===== src/rtl/bus_term_adapter.sv =====
`default_nettype none
// +----------------------------------------------------------------------+
// | bus_term_adapter: per-terminal TX/RX show-ahead FIFOs with error      |
// | counters for one port of the bus driver.                              |
// | Rev 1.0                                                               |
// +----------------------------------------------------------------------+

module bus_term_fifo #(
  parameter int WIDTH = 16,
  parameter int DEPTH = 8
) (
  input  logic                       clk,
  input  logic                       reset,
  input  logic                       wr,
  input  logic [WIDTH-1:0]           wdata,
  input  logic                       rd,
  output logic [WIDTH-1:0]           head,
  output logic [$clog2(DEPTH):0]     count,
  output logic                       full,
  output logic                       nonempty,
  output logic                       accepted,
  output logic                       dropped,
  output logic                       underflow
);
  localparam int AW = $clog2(DEPTH);
  localparam int CW = AW + 1;
  localparam logic [CW-1:0] C_DEPTH = CW'(DEPTH);

  logic [WIDTH-1:0] r_mem [DEPTH];
  logic [AW-1:0]    r_wptr;
  logic [AW-1:0]    r_rptr;
  logic [CW-1:0]    r_count;
  logic             w_do_rd;
  logic             w_do_wr;

  // A read on an empty FIFO is ignored, so a same-cycle write never bypasses.
  assign w_do_rd   = rd && (r_count != '0);
  assign w_do_wr   = wr && ((r_count != C_DEPTH) || w_do_rd);
  assign accepted  = w_do_wr;
  assign dropped   = wr && !w_do_wr;
  assign underflow = rd && (r_count == '0);

  always_ff @(posedge clk or negedge reset) begin
    if (!reset) begin
      r_wptr  <= '0;
      r_rptr  <= '0;
      r_count <= '0;
    end else begin
      if (w_do_wr) r_wptr <= r_wptr + AW'(1);
      if (w_do_rd) r_rptr <= r_rptr + AW'(1);
      r_count <= r_count + CW'(w_do_wr) - CW'(w_do_rd);
    end
  end

  always_ff @(posedge clk) begin
    if (reset && w_do_wr) r_mem[r_wptr] <= wdata;
  end

  assign head     = (r_count != '0) ? r_mem[r_rptr] : '0;
  assign count    = r_count;
  assign full     = (r_count == C_DEPTH);
  assign nonempty = (r_count != '0);
endmodule

module bus_term_adapter #(
  parameter int         WIDTH = 16,
  parameter int         DEPTH = 8,
  parameter logic [7:0] ID    = 8'h00
) (
  input  logic                   clk,
  input  logic                   reset,
  input  logic                   wr_en,
  input  logic [WIDTH-1:0]       wr_data,
  output logic                   tx_full,
  output logic [$clog2(DEPTH):0] tx_count,
  output logic                   pndng,
  output logic [WIDTH-1:0]       D_pop,
  input  logic                   pop,
  input  logic                   push,
  input  logic [WIDTH-1:0]       D_push,
  input  logic                   rd_en,
  output logic [WIDTH-1:0]       rd_data,
  output logic                   rx_valid,
  output logic                   rx_full,
  output logic [7:0]             tx_ovf_cnt,
  output logic [7:0]             rx_ovf_cnt,
  output logic [7:0]             misroute_cnt,
  output logic                   pop_err
);
  logic                   w_tx_accepted;
  logic                   w_tx_dropped;
  logic                   w_tx_underflow;
  logic                   w_rx_accepted;
  logic                   w_rx_dropped;
  logic                   w_rx_underflow;
  logic [$clog2(DEPTH):0] w_rx_count;
  logic [7:0]             w_dest;
  logic                   w_misroute;
  logic                   w_unused_ok;

  bus_term_fifo #(.WIDTH(WIDTH), .DEPTH(DEPTH)) u_tx (
    .clk(clk), .reset(reset), .wr(wr_en), .wdata(wr_data), .rd(pop),
    .head(D_pop), .count(tx_count), .full(tx_full), .nonempty(pndng),
    .accepted(w_tx_accepted), .dropped(w_tx_dropped), .underflow(w_tx_underflow)
  );

  bus_term_fifo #(.WIDTH(WIDTH), .DEPTH(DEPTH)) u_rx (
    .clk(clk), .reset(reset), .wr(push), .wdata(D_push), .rd(rd_en),
    .head(rd_data), .count(w_rx_count), .full(rx_full), .nonempty(rx_valid),
    .accepted(w_rx_accepted), .dropped(w_rx_dropped), .underflow(w_rx_underflow)
  );

  assign w_unused_ok = &{1'b0, w_tx_accepted, w_rx_underflow, w_rx_count};

  // Misrouted packets are still stored; only counted for the scoreboard.
  assign w_dest     = D_push[WIDTH-1 -: 8];
  assign w_misroute = w_rx_accepted && (w_dest != ID) && (w_dest != 8'hFF);

  always_ff @(posedge clk or negedge reset) begin
    if (!reset) begin
      tx_ovf_cnt   <= '0;
      rx_ovf_cnt   <= '0;
      misroute_cnt <= '0;
      pop_err      <= 1'b0;
    end else begin
      if (w_tx_dropped && tx_ovf_cnt != 8'hFF)   tx_ovf_cnt   <= tx_ovf_cnt + 8'd1;
      if (w_rx_dropped && rx_ovf_cnt != 8'hFF)   rx_ovf_cnt   <= rx_ovf_cnt + 8'd1;
      if (w_misroute && misroute_cnt != 8'hFF)   misroute_cnt <= misroute_cnt + 8'd1;
      if (w_tx_underflow)                        pop_err      <= 1'b1;
    end
  end
endmodule
`default_nettype wire


===== config.mk =====
export PLATFORM = ihp-sg13g2
export DESIGN_NAME = bus_term_adapter
export DESIGN_NICKNAME = d
export VERILOG_FILES = /design/src/rtl/bus_term_adapter.sv
export SDC_FILE = /design/constraint.sdc
export NUM_CORES = 1
export LEC_CHECK = 0
export BUFFER_PORTS_ARGS = -buffer_cell sg13g2_buf_1
export CAP_MARGIN = 15
export CORE_UTILIZATION = 30
export CTS_CLUSTER_SIZE = 6
export DETAILED_ROUTE_END_ITERATION = 8
export SLEW_MARGIN = 20
export SYNTH_ARGS = -nofsm -noshare
export SYNTH_HDL_FRONTEND = slang
export SYNTH_SLANG_ARGS = --single-unit

===== constraint.sdc =====
create_clock -name clk -period 2 [get_ports clk]
set_input_delay 0.3 -clock clk [delete_from_list [all_inputs] [get_ports clk]]
set_output_delay 0.3 -clock clk [all_outputs]
set_load 0.02 [all_outputs]

==> impl_metrics.yaml, run 1 <==
clocking:
  cts_sinks: 301
  clk_pin_slew_ns: 0.02
  insertion_delay_ns: 0.28
  cts_tree: "done"
  cts.repair.resized: 0
  cts_made_buffers: 60
  clk_path_buf_depth: 3
  postCtsSetupRepairBufs: 0
  cts_max_level: 3
  ctsHoldBuffers: 0
  clockRootBuffer: "buf_16"
sta:
  setup_viol: 0
  fin_setup_tns_ns: 0
  fmax_mhz: 553
  rsz0062_at_grt: "no"
  fanout_violations: 0
  slew_viol_final: 0
  fin_ws_ns: 0.192
  skew_ns: 0.00391
  whs_ns: 0.285
  timing.final.crit_period_ns: 1.81
  hold_viol_final: 0
  tightestPinTransition_ns: 0.807
  slew_headroom_pct: 67.8
  period_share_pct: 90.4
routing:
  post-route-drc-count: 0
  first_pass_iters: 4
  ant_nets: 0
  postRouteWirelength_um: 46200
  routedWlPerCell_um: 31.8
  drt_iter0_drc: 405
  via_per_inst: 5.94
  dr_total_vias: 8622
global_routing:
  grt_max_degree: 9
  first_global_vias: 9529
  globalRoute.totalOverflow: 0
  metal2_usage_pct: 13.0
  grt_pass1_wl_um: 70800
  antenna_found_initial: 0
  use_metal4_pct: 0
  use_metal3_pct: 9.21
  busiest_layer: "Metal2"
  grt_util_all_layers_pct: 5.47
power:
  power_frac_seq_pct: 49.4
  irDropWorstVdd_uv: 16100
  p_int_mw: 20.5
  p_sw_share_pct: 22.5
  power.density_nw_per_um2: 847
  p_leak_nw: 3770
  clkPwrFrac_pct: 25.6
  p_comb_share_pct: 25.0
  p_switching_mw: 5.96
yosys:
  synthSimpleGateAreaFrac_pct: 6.79
  avgSynthCellArea_um2: 25.8
  synth_area_um2: 26800
  synth_comb_area_leader: "multiplexers"
  yosys_register_bits: 301
  synth-compound-area-share_pct: 1.92
  synth_seq_area_share_pct: 55.1
  synthMuxAreaShare_pct: 27.1
  synth_cell_types: 38
  yosysWarnings: 1
  syn_inst: 1037
  synth_xor_area_share_pct: 1.46
place:
  dp_slack_ns: 0.222
  dpl.hpwl_um: 34300
  portBuffers: 102
  place.gp.congestion: 0.477
cells_and_area:
  num-fill-cells: 5332
  final_cell_mix: "dfrbpq_1, mux2_1, tiehi"
  antenna_cells: 0
  num-nets-final: 1484
  layout_commonest_cell: "dfrbpq_1"
  utilization_pct: 35.6
  areaGrowthSynthToFinish_pct: 16.9
  regArea_um2: 14700
  multiInputGateArea_um2: 9980
  drive_above_1_share_pct: 7.58
critical_path:
  path_cells: "buf_1 > mux4_1 > nand2b_1 > a21oi_1 > buf_1"
  critical_path.top_delay_family: "buffers and inverters"
  path_max_fanout: 7
  slowest_delay_ns: 0.31
  rrSetupSlack_ns: 0.35
  arrival_ns: 1.51
  required_ns: 1.70
  crit_slowest_cell: "dfrbpq_1"
  cp_num_buf_inv: 2
  crit_type: "reg -> out"
  critPathLaunchType: "register"
  crit_top_cell: "buf_1"
  cp-end-kind: "output pin"
floorplan:
  core_um2: 87900
  die_h_um: 334
  die_x_um: 334
  rows: 78
  dieArea_um2: 111000
  num_io_pins: 103
  taps: 0
  start_util_pct: 30.5
status:
  outcome: "finished clean"
job:
  maxCapViolCount: 0
min_path:
  worstHoldPathType: "in -> reg"
-- stage by stage --
| step | total power [mW] | instance area [µm²] | std cells |
|---|---|---|---|
| finish | 26.5 | 31300 | 1451 |
| global route | 27.7 | 31300 | 1451 |
| CTS | 26.7 | 31300 | 1451 |
| detailed placement | 19.9 | 28300 | 1384 |
| global placement | 19.7 | 28300 | 1384 |
| floorplan | 18.2 | 28600 | 1292 |
-- logic make-up after synthesis --
| kind of cell | count (synthesis) |
|---|---|
| AO/OA/AOI/OAI | 54 |
| XOR/XNOR | 27 |
| flip-flops | 301 |
| other | 1 |
| multiplexers | 329 |
| buffers and inverters | 132 |
| AND/OR/NAND/NOR | 193 |
-- sequential cells by signal, summed over array words and instances, names as in the netlist --
| name | count |
|---|---|
| misroute_cnt | 8 |
| pop_err | 1 |
| rx_ovf_cnt | 8 |
| tx_ovf_cnt | 8 |
| u_rx.count | 4 |
| u_rx.r_mem | 128 |
| u_rx.r_rptr | 3 |
| u_rx.r_wptr | 3 |
| u_tx.count | 4 |
| u_tx.r_mem | 128 |
| u_tx.r_rptr | 3 |
| u_tx.r_wptr | 3 |
-- worst min-delay path: cells and delay by family --
kind	cells	cell delay (ns)
AND/OR/NAND/NOR	1	0.07
XOR/XNOR	1	0.06
buffers and inverters	1	0.10
-- power by group through the flow --
stage | combinational (mW) | clock (mW) | sequential [mW]
after global routing | 7.22 | 7.11 | 13.3
after floorplan | 5.52 | 0 | 12.7
final | 6.64 | 6.78 | 13.1
after detailed placement | 6.69 | 0 | 13.2
after global placement | 6.61 | 0 | 13.1
after CTS | 6.75 | 6.86 | 13.1
-- cells in the mapped netlist --
master | count | area share (%)
and3_1 | 2 | 0.095
nor2_2 | 1 | 0.041
nand4_1 | 26 | 1.1
nor2b_1 | 8 | 0.27
or4_2 | 1 | 0.061
a21o_1 | 2 | 0.095
nand2b_1 | 38 | 1.3
buf_1 | 35 | 0.95
nor2b_2 | 3 | 0.14
nor2_1 | 6 | 0.16
buf_4 | 15 | 0.81
and2_1 | 14 | 0.47
a221oi_1 | 3 | 0.16
a21oi_1 | 40 | 1.4
buf_8 | 21 | 1.8
o21ai_1 | 8 | 0.27
or4_1 | 2 | 0.11
xnor2_1 | 23 | 1.2
nor4_2 | 1 | 0.081
dfrbpq_1 | 301 | 55
nand3b_1 | 3 | 0.14
inv_1 | 15 | 0.30
nor3_1 | 10 | 0.34
nand2_1 | 47 | 1.3
mux2_1 | 259 | 18
and4_1 | 6 | 0.33
mux4_1 | 64 | 9.1
nand2b_2 | 1 | 0.054
a22oi_1 | 1 | 0.041
buf_16 | 16 | 2.7
nor3_2 | 1 | 0.061
nor4_1 | 6 | 0.24
xor2_1 | 4 | 0.22
or2_1 | 2 | 0.068
buf_2 | 30 | 1.0
tiehi | 1 | 0.027
mux2_2 | 6 | 0.45
nand3_1 | 15 | 0.51
-- area by class of cell --
| class | instances | area share, % |
|---|---|---|
| clock buffers | 65 | 9.42 |
| tie cells | 256 | 5.94 |
| flip-flops and latches | 301 | 47.1 |
| clock inverters | 2 | 0.0522 |
| multi-input cells | 603 | 31.9 |
| repair buffers | 209 | 5.32 |
| inverters | 15 | 0.261 |
-- layer usage --
| metal | vias up | share of wire, % | wire length, µm |
|---|---|---|---|
| Metal5 | - | 0 | 0 |
| Metal4 | 0 | 0.79 | 367 |
| Metal3 | 69 | 46 | 21100 |
| Metal2 | 3952 | 54 | 24800 |
| Metal1 | 4601 | - | - |
-- final timing paths --
check / cells after the start / to / from
max: 5 / D_pop[14] / u_tx.r_rptr[0]$_DFFE_PN0P_
min: 3 / u_rx.r_rptr[1]$_DFFE_PN0P_ / rd_en
max reg2reg: 5 / u_tx.r_mem[2][9]$_DFFE_PP_ / u_tx.count[3]$_DFF_PN0_
min reg2reg: 1 / u_rx.r_wptr[2]$_DFFE_PN0P_ / u_rx.r_wptr[2]$_DFFE_PN0P_
max in group asynchronous: 6 / misroute_cnt[7]$_DFFE_PN0P_ / reset
min in group asynchronous: 2 / misroute_cnt[6]$_DFFE_PN0P_ / reset
Note: power is estimated with default switching activity, not from simulation.
==> run 2, diff against run 1 <==
--- a/config.mk
+++ b/config.mk
@@ -5,8 +5,10 @@
 export SDC_FILE = /design/constraint.sdc
 export NUM_CORES = 1
 export LEC_CHECK = 0
+export ABC_AREA = 1
 export BUFFER_PORTS_ARGS = -buffer_cell sg13g2_buf_1
 export CAP_MARGIN = 15
+export CORE_MARGIN = 17
 export CORE_UTILIZATION = 30
 export CTS_CLUSTER_SIZE = 6
 export DETAILED_ROUTE_END_ITERATION = 8
==> run 2 against run 1 <==
Global-route usage increased by 0.91 points. Worst setup slack worse by 0.016 ns. Hold slack lost 0.084 ns. Via count increased by 38%. Synthesized cell count grew 59%. First-iteration DRC count grew 49%. Maximum frequency shrank 0.89%. Utilization is 1.2 points higher. Wire length increased by 15%. Cell area grew 2.8%. Final cell count up 46%.
==> impl_metrics.yaml, run 2 <==
status:
  outcome: "finished clean"
cells_and_area:
  num-nets-final: 2151
  antenna_cells: 0
  stdcell_count: 2118
  final_cell_mix: "dfrbpq_1, o21ai_1, tiehi"
  areaGrowthSynthToFinish_pct: 21.5
  layout_commonest_cell: "dfrbpq_1"
  top_regs: "u_rx.r_mem: 128 flops, u_tx.r_mem: 128 flops"
  drive_above_1_share_pct: 8.45
floorplan:
  start_util_pct: 30.3
  die_h_um: 331
  die_x_um: 331
  num_io_pins: 103
  rows: 78
  core_um2: 87500
  dieArea_um2: 110000
  taps: 0
sta:
  fin_setup_tns_ns: 0
  setup_viol: 0
  skew_ns: 0.00617
  timing.final.crit_period_ns: 1.82
  fmax_mhz: 548
  fin_ws_ns: 0.176
  hold_viol_final: 0
  period_share_pct: 91.2
  slew_viol_final: 0
  fanout_violations: 0
  rsz0062_at_grt: "no"
  slew_headroom_pct: 79.6
  tightestPinTransition_ns: 0.513
clocking:
  cts_max_level: 3
  cts_made_buffers: 60
  ctsHoldBuffers: 0
  cts_tree: "done"
  cts_sinks: 301
  insertion_delay_ns: 0.28
  clk_pin_slew_ns: 0.02
  clk_path_buf_depth: 3
  clockRootBuffer: "buf_16"
routing:
  drt_iter0_drc: 605
  routedWlPerCell_um: 25.0
  first_pass_iters: 5
  via_per_inst: 5.63
  dr_total_vias: 11900
  postRouteWirelength_um: 53000
  ant_nets: 0
  post-route-drc-count: 0
critical_path:
  cp-end-kind: "output pin"
  slowest_delay_ns: 0.25
  crit_type: "reg -> out"
  crit_slowest_cell: "dfrbpq_2"
  path_max_fanout: 8
  arrival_ns: 1.52
  path_cells: "buf_2 > buf_2 > buf_1 > a21oi_1 > o21ai_1 > nand3_1 > and3_1 > buf_1"
  rr_worst_depth: 10
  required_ns: 1.70
  r2r_end: "u_tx.r_mem[7][7]$_DFFE_PP_"
  reg2reg_from: "u_tx.count[1]$_DFF_PN0_"
  critPathLaunchType: "register"
  rrSetupSlack_ns: 0.31
yosys:
  yosysWarnings: 1
  yosys.area.top_type_share_pct: 55.7
  synth_area_leaders: "dfrbpq_1, o21ai_1, nand2_1, a21oi_1, inv_1"
  synth_top_area_cell: "dfrbpq_1"
  synth_seq_area_share_pct: 55.7
  synth_cell_types: 29
  synth_comb_area_leader: "simple AND/OR/NAND/NOR gates"
  yosys_register_bits: 301
  syn_inst: 1645
  synthSimpleGateAreaFrac_pct: 17.9
  synthMuxAreaShare_pct: 0
  synth_xor_area_share_pct: 1.86
  yosys-top-cells-count: "dfrbpq_1, o21ai_1, nand2_1, inv_1, a21oi_1"
  synth.most_common_cell: "dfrbpq_1"
  ys.flop_type: "dfrbpq_1"
  synth_area_um2: 26500
  avgSynthCellArea_um2: 16.1
  synth-compound-area-share_pct: 15.6
min_path:
  holdPathStages: 3
  worstHoldPathType: "in -> reg"
  hold_path_startpoint: "D_push[5]"
  holdPathEnd: "u_rx.r_mem[4][5]$_DFFE_PP_"
place:
  dp_slack_ns: 0.148
  portBuffers: 102
  place.gp.congestion: 0.485
  dpl.hpwl_um: 40200
  dp.cells: 2050
power:
  p_leak_nw: 3630
  power.density_nw_per_um2: 816
  irDropWorstVdd_uv: 8390
global_routing:
  first_global_vias: 12300
  globalRoute.totalOverflow: 0
  antenna_found_initial: 0
  grt_pass1_wl_um: 83400
  grt_util_all_layers_pct: 6.38
  grt_max_degree: 9
job:
  maxCapViolCount: 0
[run 2: cell types whose count changed after synthesis, moves of 59 or more]
cell     before  now
nand2_2       0   59
nand2_1      47  218
mux2_1      259    0
o21ai_1       8  268
nand3_1      15   97
mux4_1       64    0
nor2_1        6   65
a21oi_1      40  136
inv_1        15  194
[run 2: final cells by class]
type / count / area (µm²)
repair buffers: 272 / 2120
inverters: 197 / 1100
fillers: 5520 / 55300
clock buffers: 65 / 2950
flip-flops and latches: 301 / 14700
tie cells: 256 / 1860
clock inverters: 2 / 16.3
multi-input cells: 1025 / 9380
[run 2: worst max-delay path by stage]
stage | start | end | slack, ns | depth (start not counted)
2_1_floorplan | u_tx.count[1]$_DFF_PN0_ | D_pop[10] | 0.67 | 6
3_5_place_dp | pop | u_tx.r_mem[4][4]$_DFFE_PP_ | 0.15 | 9
4_1_cts | u_tx.r_rptr[1]$_DFFE_PN0P_ | D_pop[14] | 0.03 | 7
6_report | u_tx.r_rptr[0]$_DFFE_PN0P_ | D_pop[2] | 0.18 | 8
3_3_place_gp | pop | u_tx.r_mem[4][14]$_DFFE_PP_ | 0.12 | 9
5_1_grt | u_tx.r_rptr[0]$_DFFE_PN0P_ | D_pop[2] | 0.009 | 8
[run 2: layer usage]
layer	routed length [µm]	part of all wire [%]	vias up	track usage, %
Metal1	-	-	6311	-
Metal2	29000	55	5389	15.8
Metal3	22500	43	219	10.1
Metal4	1460	2.7	3	0.190
Metal5	6	0.011	-	0
[run 2: per-stage QoR]
stage / util [%] / power, mW / cell area, µm² / hold WS (ns)
floorplan: - / 17.3 / 28300 / 0.260
global placement: 33.3 / 19.2 / 29200 / 0.270
detailed placement: 33.3 / 19.5 / 29200 / 0.271
CTS: 36.7 / 26.4 / 32100 / 0.152
global route: 36.8 / 27.6 / 32200 / 0.154
finish: 36.8 / 26.2 / 32200 / 0.201
[run 2: what timing repair did]
action                                 in CTS  in global routing
setup buffers                               0                  1
setup endpoints to repair                  16                 18
resized for setup                           2                 11
endpoints found under the hold margin       0                  0
pin swaps                                   0                  1
[run 2: worst max-delay path: cells and delay by family, from the launching register on]
| kind | cells | cell delay, ns |
|---|---|---|
| compound gates | 2 | 0.17 |
| buf+inv | 4 | 0.57 |
| simple gates | 2 | 0.24 |
| flops | 1 | 0.25 |
[run 2: where the power goes]
group / total [mW] / switching [mW] / internal [mW]
combinational: 6.46 / 3.98 / 2.48
sequential: 13.0 / 1.01 / 12.0
clock: 6.80 / 2.08 / 4.72
[run 2: logic make-up after synthesis]
family	after synthesis
AOI/OAI and AO/OA	447
xor gates and xnor gates	34
buffers and inverters	318
DFF	301
other	1
and+or+nand+nor	544
==> run 3, diff against run 2 <==
--- a/config.mk
+++ b/config.mk
@@ -8,10 +8,13 @@
 export ABC_AREA = 1
 export BUFFER_PORTS_ARGS = -buffer_cell sg13g2_buf_1
 export CAP_MARGIN = 15
+export CELL_PAD_IN_SITES_DETAIL_PLACEMENT = 2
+export CELL_PAD_IN_SITES_GLOBAL_PLACEMENT = 2
 export CORE_MARGIN = 17
 export CORE_UTILIZATION = 30
 export CTS_CLUSTER_SIZE = 6
 export DETAILED_ROUTE_END_ITERATION = 8
+export PLACE_DENSITY_LB_ADDON = 0.1
 export SLEW_MARGIN = 20
 export SYNTH_ARGS = -nofsm -noshare
 export SYNTH_HDL_FRONTEND = slang
==> run 3 against run 2 <==
Critical path depth unchanged. Wire length up 16%. Maximum frequency up 0.26%. Sequential share of layout area down 0.15 points. Flip-flop and latch count unchanged. Die area unchanged. Global-route usage up 0.97 points. Non-clock buffer count up 12. Hold slack worse by 0.0063 ns. Register-to-register slack better by 0.08 ns. Combinational power up 3%. Utilization up 0.12 points. Critical path type unchanged. Highest routed layer is now Metal4.
==> impl_metrics.yaml, run 3 (synthesis results as in run 2) <==
global_routing:
  grt_max_degree: 9
  use_metal4_pct: 0
  antenna_found_initial: 0
  busiest_layer: "Metal2"
  grt_pass1_wl_um: 93400
  globalRoute.totalOverflow: 0
  first_global_vias: 12800
  use_metal3_pct: 11.6
  metal2_usage_pct: 18.5
  grt_util_all_layers_pct: 7.36
sta:
  rsz0062_at_grt: "no"
  fmax_mhz: 550
  tightestPinTransition_ns: 0.412
  fanout_violations: 0
  timing.final.crit_period_ns: 1.82
  hold_viol_final: 0
  skew_ns: 0.00839
  slew_viol_final: 0
  slew_headroom_pct: 83.6
  setup_viol: 0
  fin_setup_tns_ns: 0
  period_share_pct: 91.0
clocking:
  insertion_delay_ns: 0.29
  ctsHoldBuffers: 0
  cts_sinks: 301
  cts_made_buffers: 60
  clockRootBuffer: "buf_16"
  clk_pin_slew_ns: 0.02
  cts_tree: "done"
  cts_max_level: 3
  clk_path_buf_depth: 3
floorplan:
  start_util_pct: 30.3
  core_um2: 87500
  rows: 78
  die_x_um: 331
  taps: 0
  die_h_um: 331
  dieArea_um2: 110000
  num_io_pins: 103
critical_path:
  critPathLaunchType: "register"
  arrival_ns: 1.52
  rrSetupSlack_ns: 0.39
  cp-end-kind: "output pin"
  crit_top_cell: "buf_1"
  path_cells: "buf_1 > buf_1 > buf_1 > a21oi_1 > o21ai_1 > nand3_1 > and3_1 > buf_1"
  required_ns: 1.70
  slowest_delay_ns: 0.23
  crit_slowest_cell: "dfrbpq_1"
  crit_type: "reg -> out"
  path_max_fanout: 8
  cp_num_buf_inv: 4
  critical_path.top_delay_family: "buffers and inverters"
cells_and_area:
  drive_above_1_share_pct: 8.87
  layout_commonest_cell: "dfrbpq_1"
  num-nets-final: 2163
  top_regs: "u_rx.r_mem: 128 flops, u_tx.r_mem: 128 flops"
  antenna_cells: 0
  final_cell_mix: "dfrbpq_1, o21ai_1, tiehi"
  areaGrowthSynthToFinish_pct: 21.9
  stdcell_count: 2130
power:
  irDropWorstVdd_uv: 24600
  p_leak_nw: 3560
  power.density_nw_per_um2: 821
  power_frac_seq_pct: 49.1
  p_int_mw: 19.2
  p_sw_share_pct: 27.5
  clkPwrFrac_pct: 25.9
  p_switching_mw: 7.29
  p_comb_share_pct: 25.0
routing:
  via_per_inst: 5.46
  first_pass_iters: 4
  dr_total_vias: 11600
  drt_iter0_drc: 400
  routedWlPerCell_um: 28.7
  wl_metal2_um: 35000
  ant_nets: 0
  postRouteWirelength_um: 61200
  post-route-drc-count: 0
  wl_metal4_um: 331
  dr_wl_metal3_um: 25800
place:
  dp.cells: 2062
  portBuffers: 102
  place.gp.congestion: 0.462
  dpl.hpwl_um: 47000
status:
  outcome: "finished clean"
min_path:
  worstHoldPathType: "in -> reg"
job:
  maxCapViolCount: 0
[run 3: cell types whose count changed in the layout (fill, tap and decap cells not counted), sizes merged]
cell  change
buf      +12
[run 3: routing by layer]
metal   vias to the layer above  share of wire, %
Metal5                        -                 0
Metal4                        0              0.54
Metal3                       31                42
Metal2                     5258                57
Metal1                     6351                 -
[run 3: final cells by class]
| type | count | area [µm²] |
|---|---|---|
| tie | 256 | 1860 |
| timing repair buffer | 284 | 2220 |
| fill | 5984 | 55200 |
| clock buffer | 65 | 2950 |
| inverter | 197 | 1100 |
| sequential | 301 | 14700 |
| multi-input combinational | 1025 | 9380 |
| clock inverter | 2 | 16.3 |
[run 3: worst reg2reg max path: stages, from the launching register on]
cell and delay [ns]:
dfrbpq_1 0.27, nor2_2 0.08, nand4_1 0.08, nand2_2 0.10, nor2_2 0.11, nand2_2 0.12
nor3_2 0.21, buf_2 0.21, buf_2 0.18, nand2_2 0.06, o21ai_1 0.05
[run 3: power by group through the flow]
stage | clock (mW) | combinational, mW | sequential (mW)
after floorplan | 0 | 4.59 | 12.7
after CTS | 6.97 | 6.79 | 13.0
final | 6.86 | 6.63 | 13.0
after global routing | 7.22 | 7.60 | 13.2
after detailed placement | 0 | 6.73 | 13.1
after global placement | 0 | 6.57 | 13.0
[run 3: timing repair]
item	in CTS	in global routing
resized for setup	3	12
setup buffers	0	1
pin swaps	0	0
cloned	0	0
setup endpoints to repair	17	23
[run 3: stage by stage]
| step | power, mW | utilization, % | area [µm²] | hold WS (ns) | setup WS [ns] |
|---|---|---|---|---|---|
| 2_1_floorplan | 17.3 | - | 28300 | 0.260 | 0.671 |
| 3_3_place_gp | 19.6 | 33.4 | 29300 | 0.272 | 0.256 |
| 3_5_place_dp | 19.8 | 33.4 | 29300 | 0.277 | 0.221 |
| 4_1_cts | 26.8 | 36.8 | 32200 | 0.117 | 0.0288 |
| 5_1_grt | 28.1 | 36.9 | 32300 | 0.128 | 0.00393 |
| 6_report | 26.5 | 36.9 | 32300 | 0.195 | 0.181 |
[run 3: final timing paths]
path | endpoint | startpoint | depth (start not counted)
setup / recovery | D_pop[8] | u_tx.r_rptr[1]$_DFFE_PN0P_ | 8
hold reg to reg | u_tx.r_wptr[0]$_DFFE_PN0P_ | u_tx.r_wptr[0]$_DFFE_PN0P_ | 1
hold / removal | u_rx.r_mem[4][1]$_DFFE_PP_ | D_push[1] | 3
setup reg to reg | u_tx.r_mem[3][5]$_DFFE_PP_ | u_tx.count[1]$_DFF_PN0_ | 10
max in group asynchronous | u_tx.r_wptr[2]$_DFFE_PN0P_ | reset | 4
min in group asynchronous | u_rx.r_wptr[1]$_DFFE_PN0P_ | reset | 2
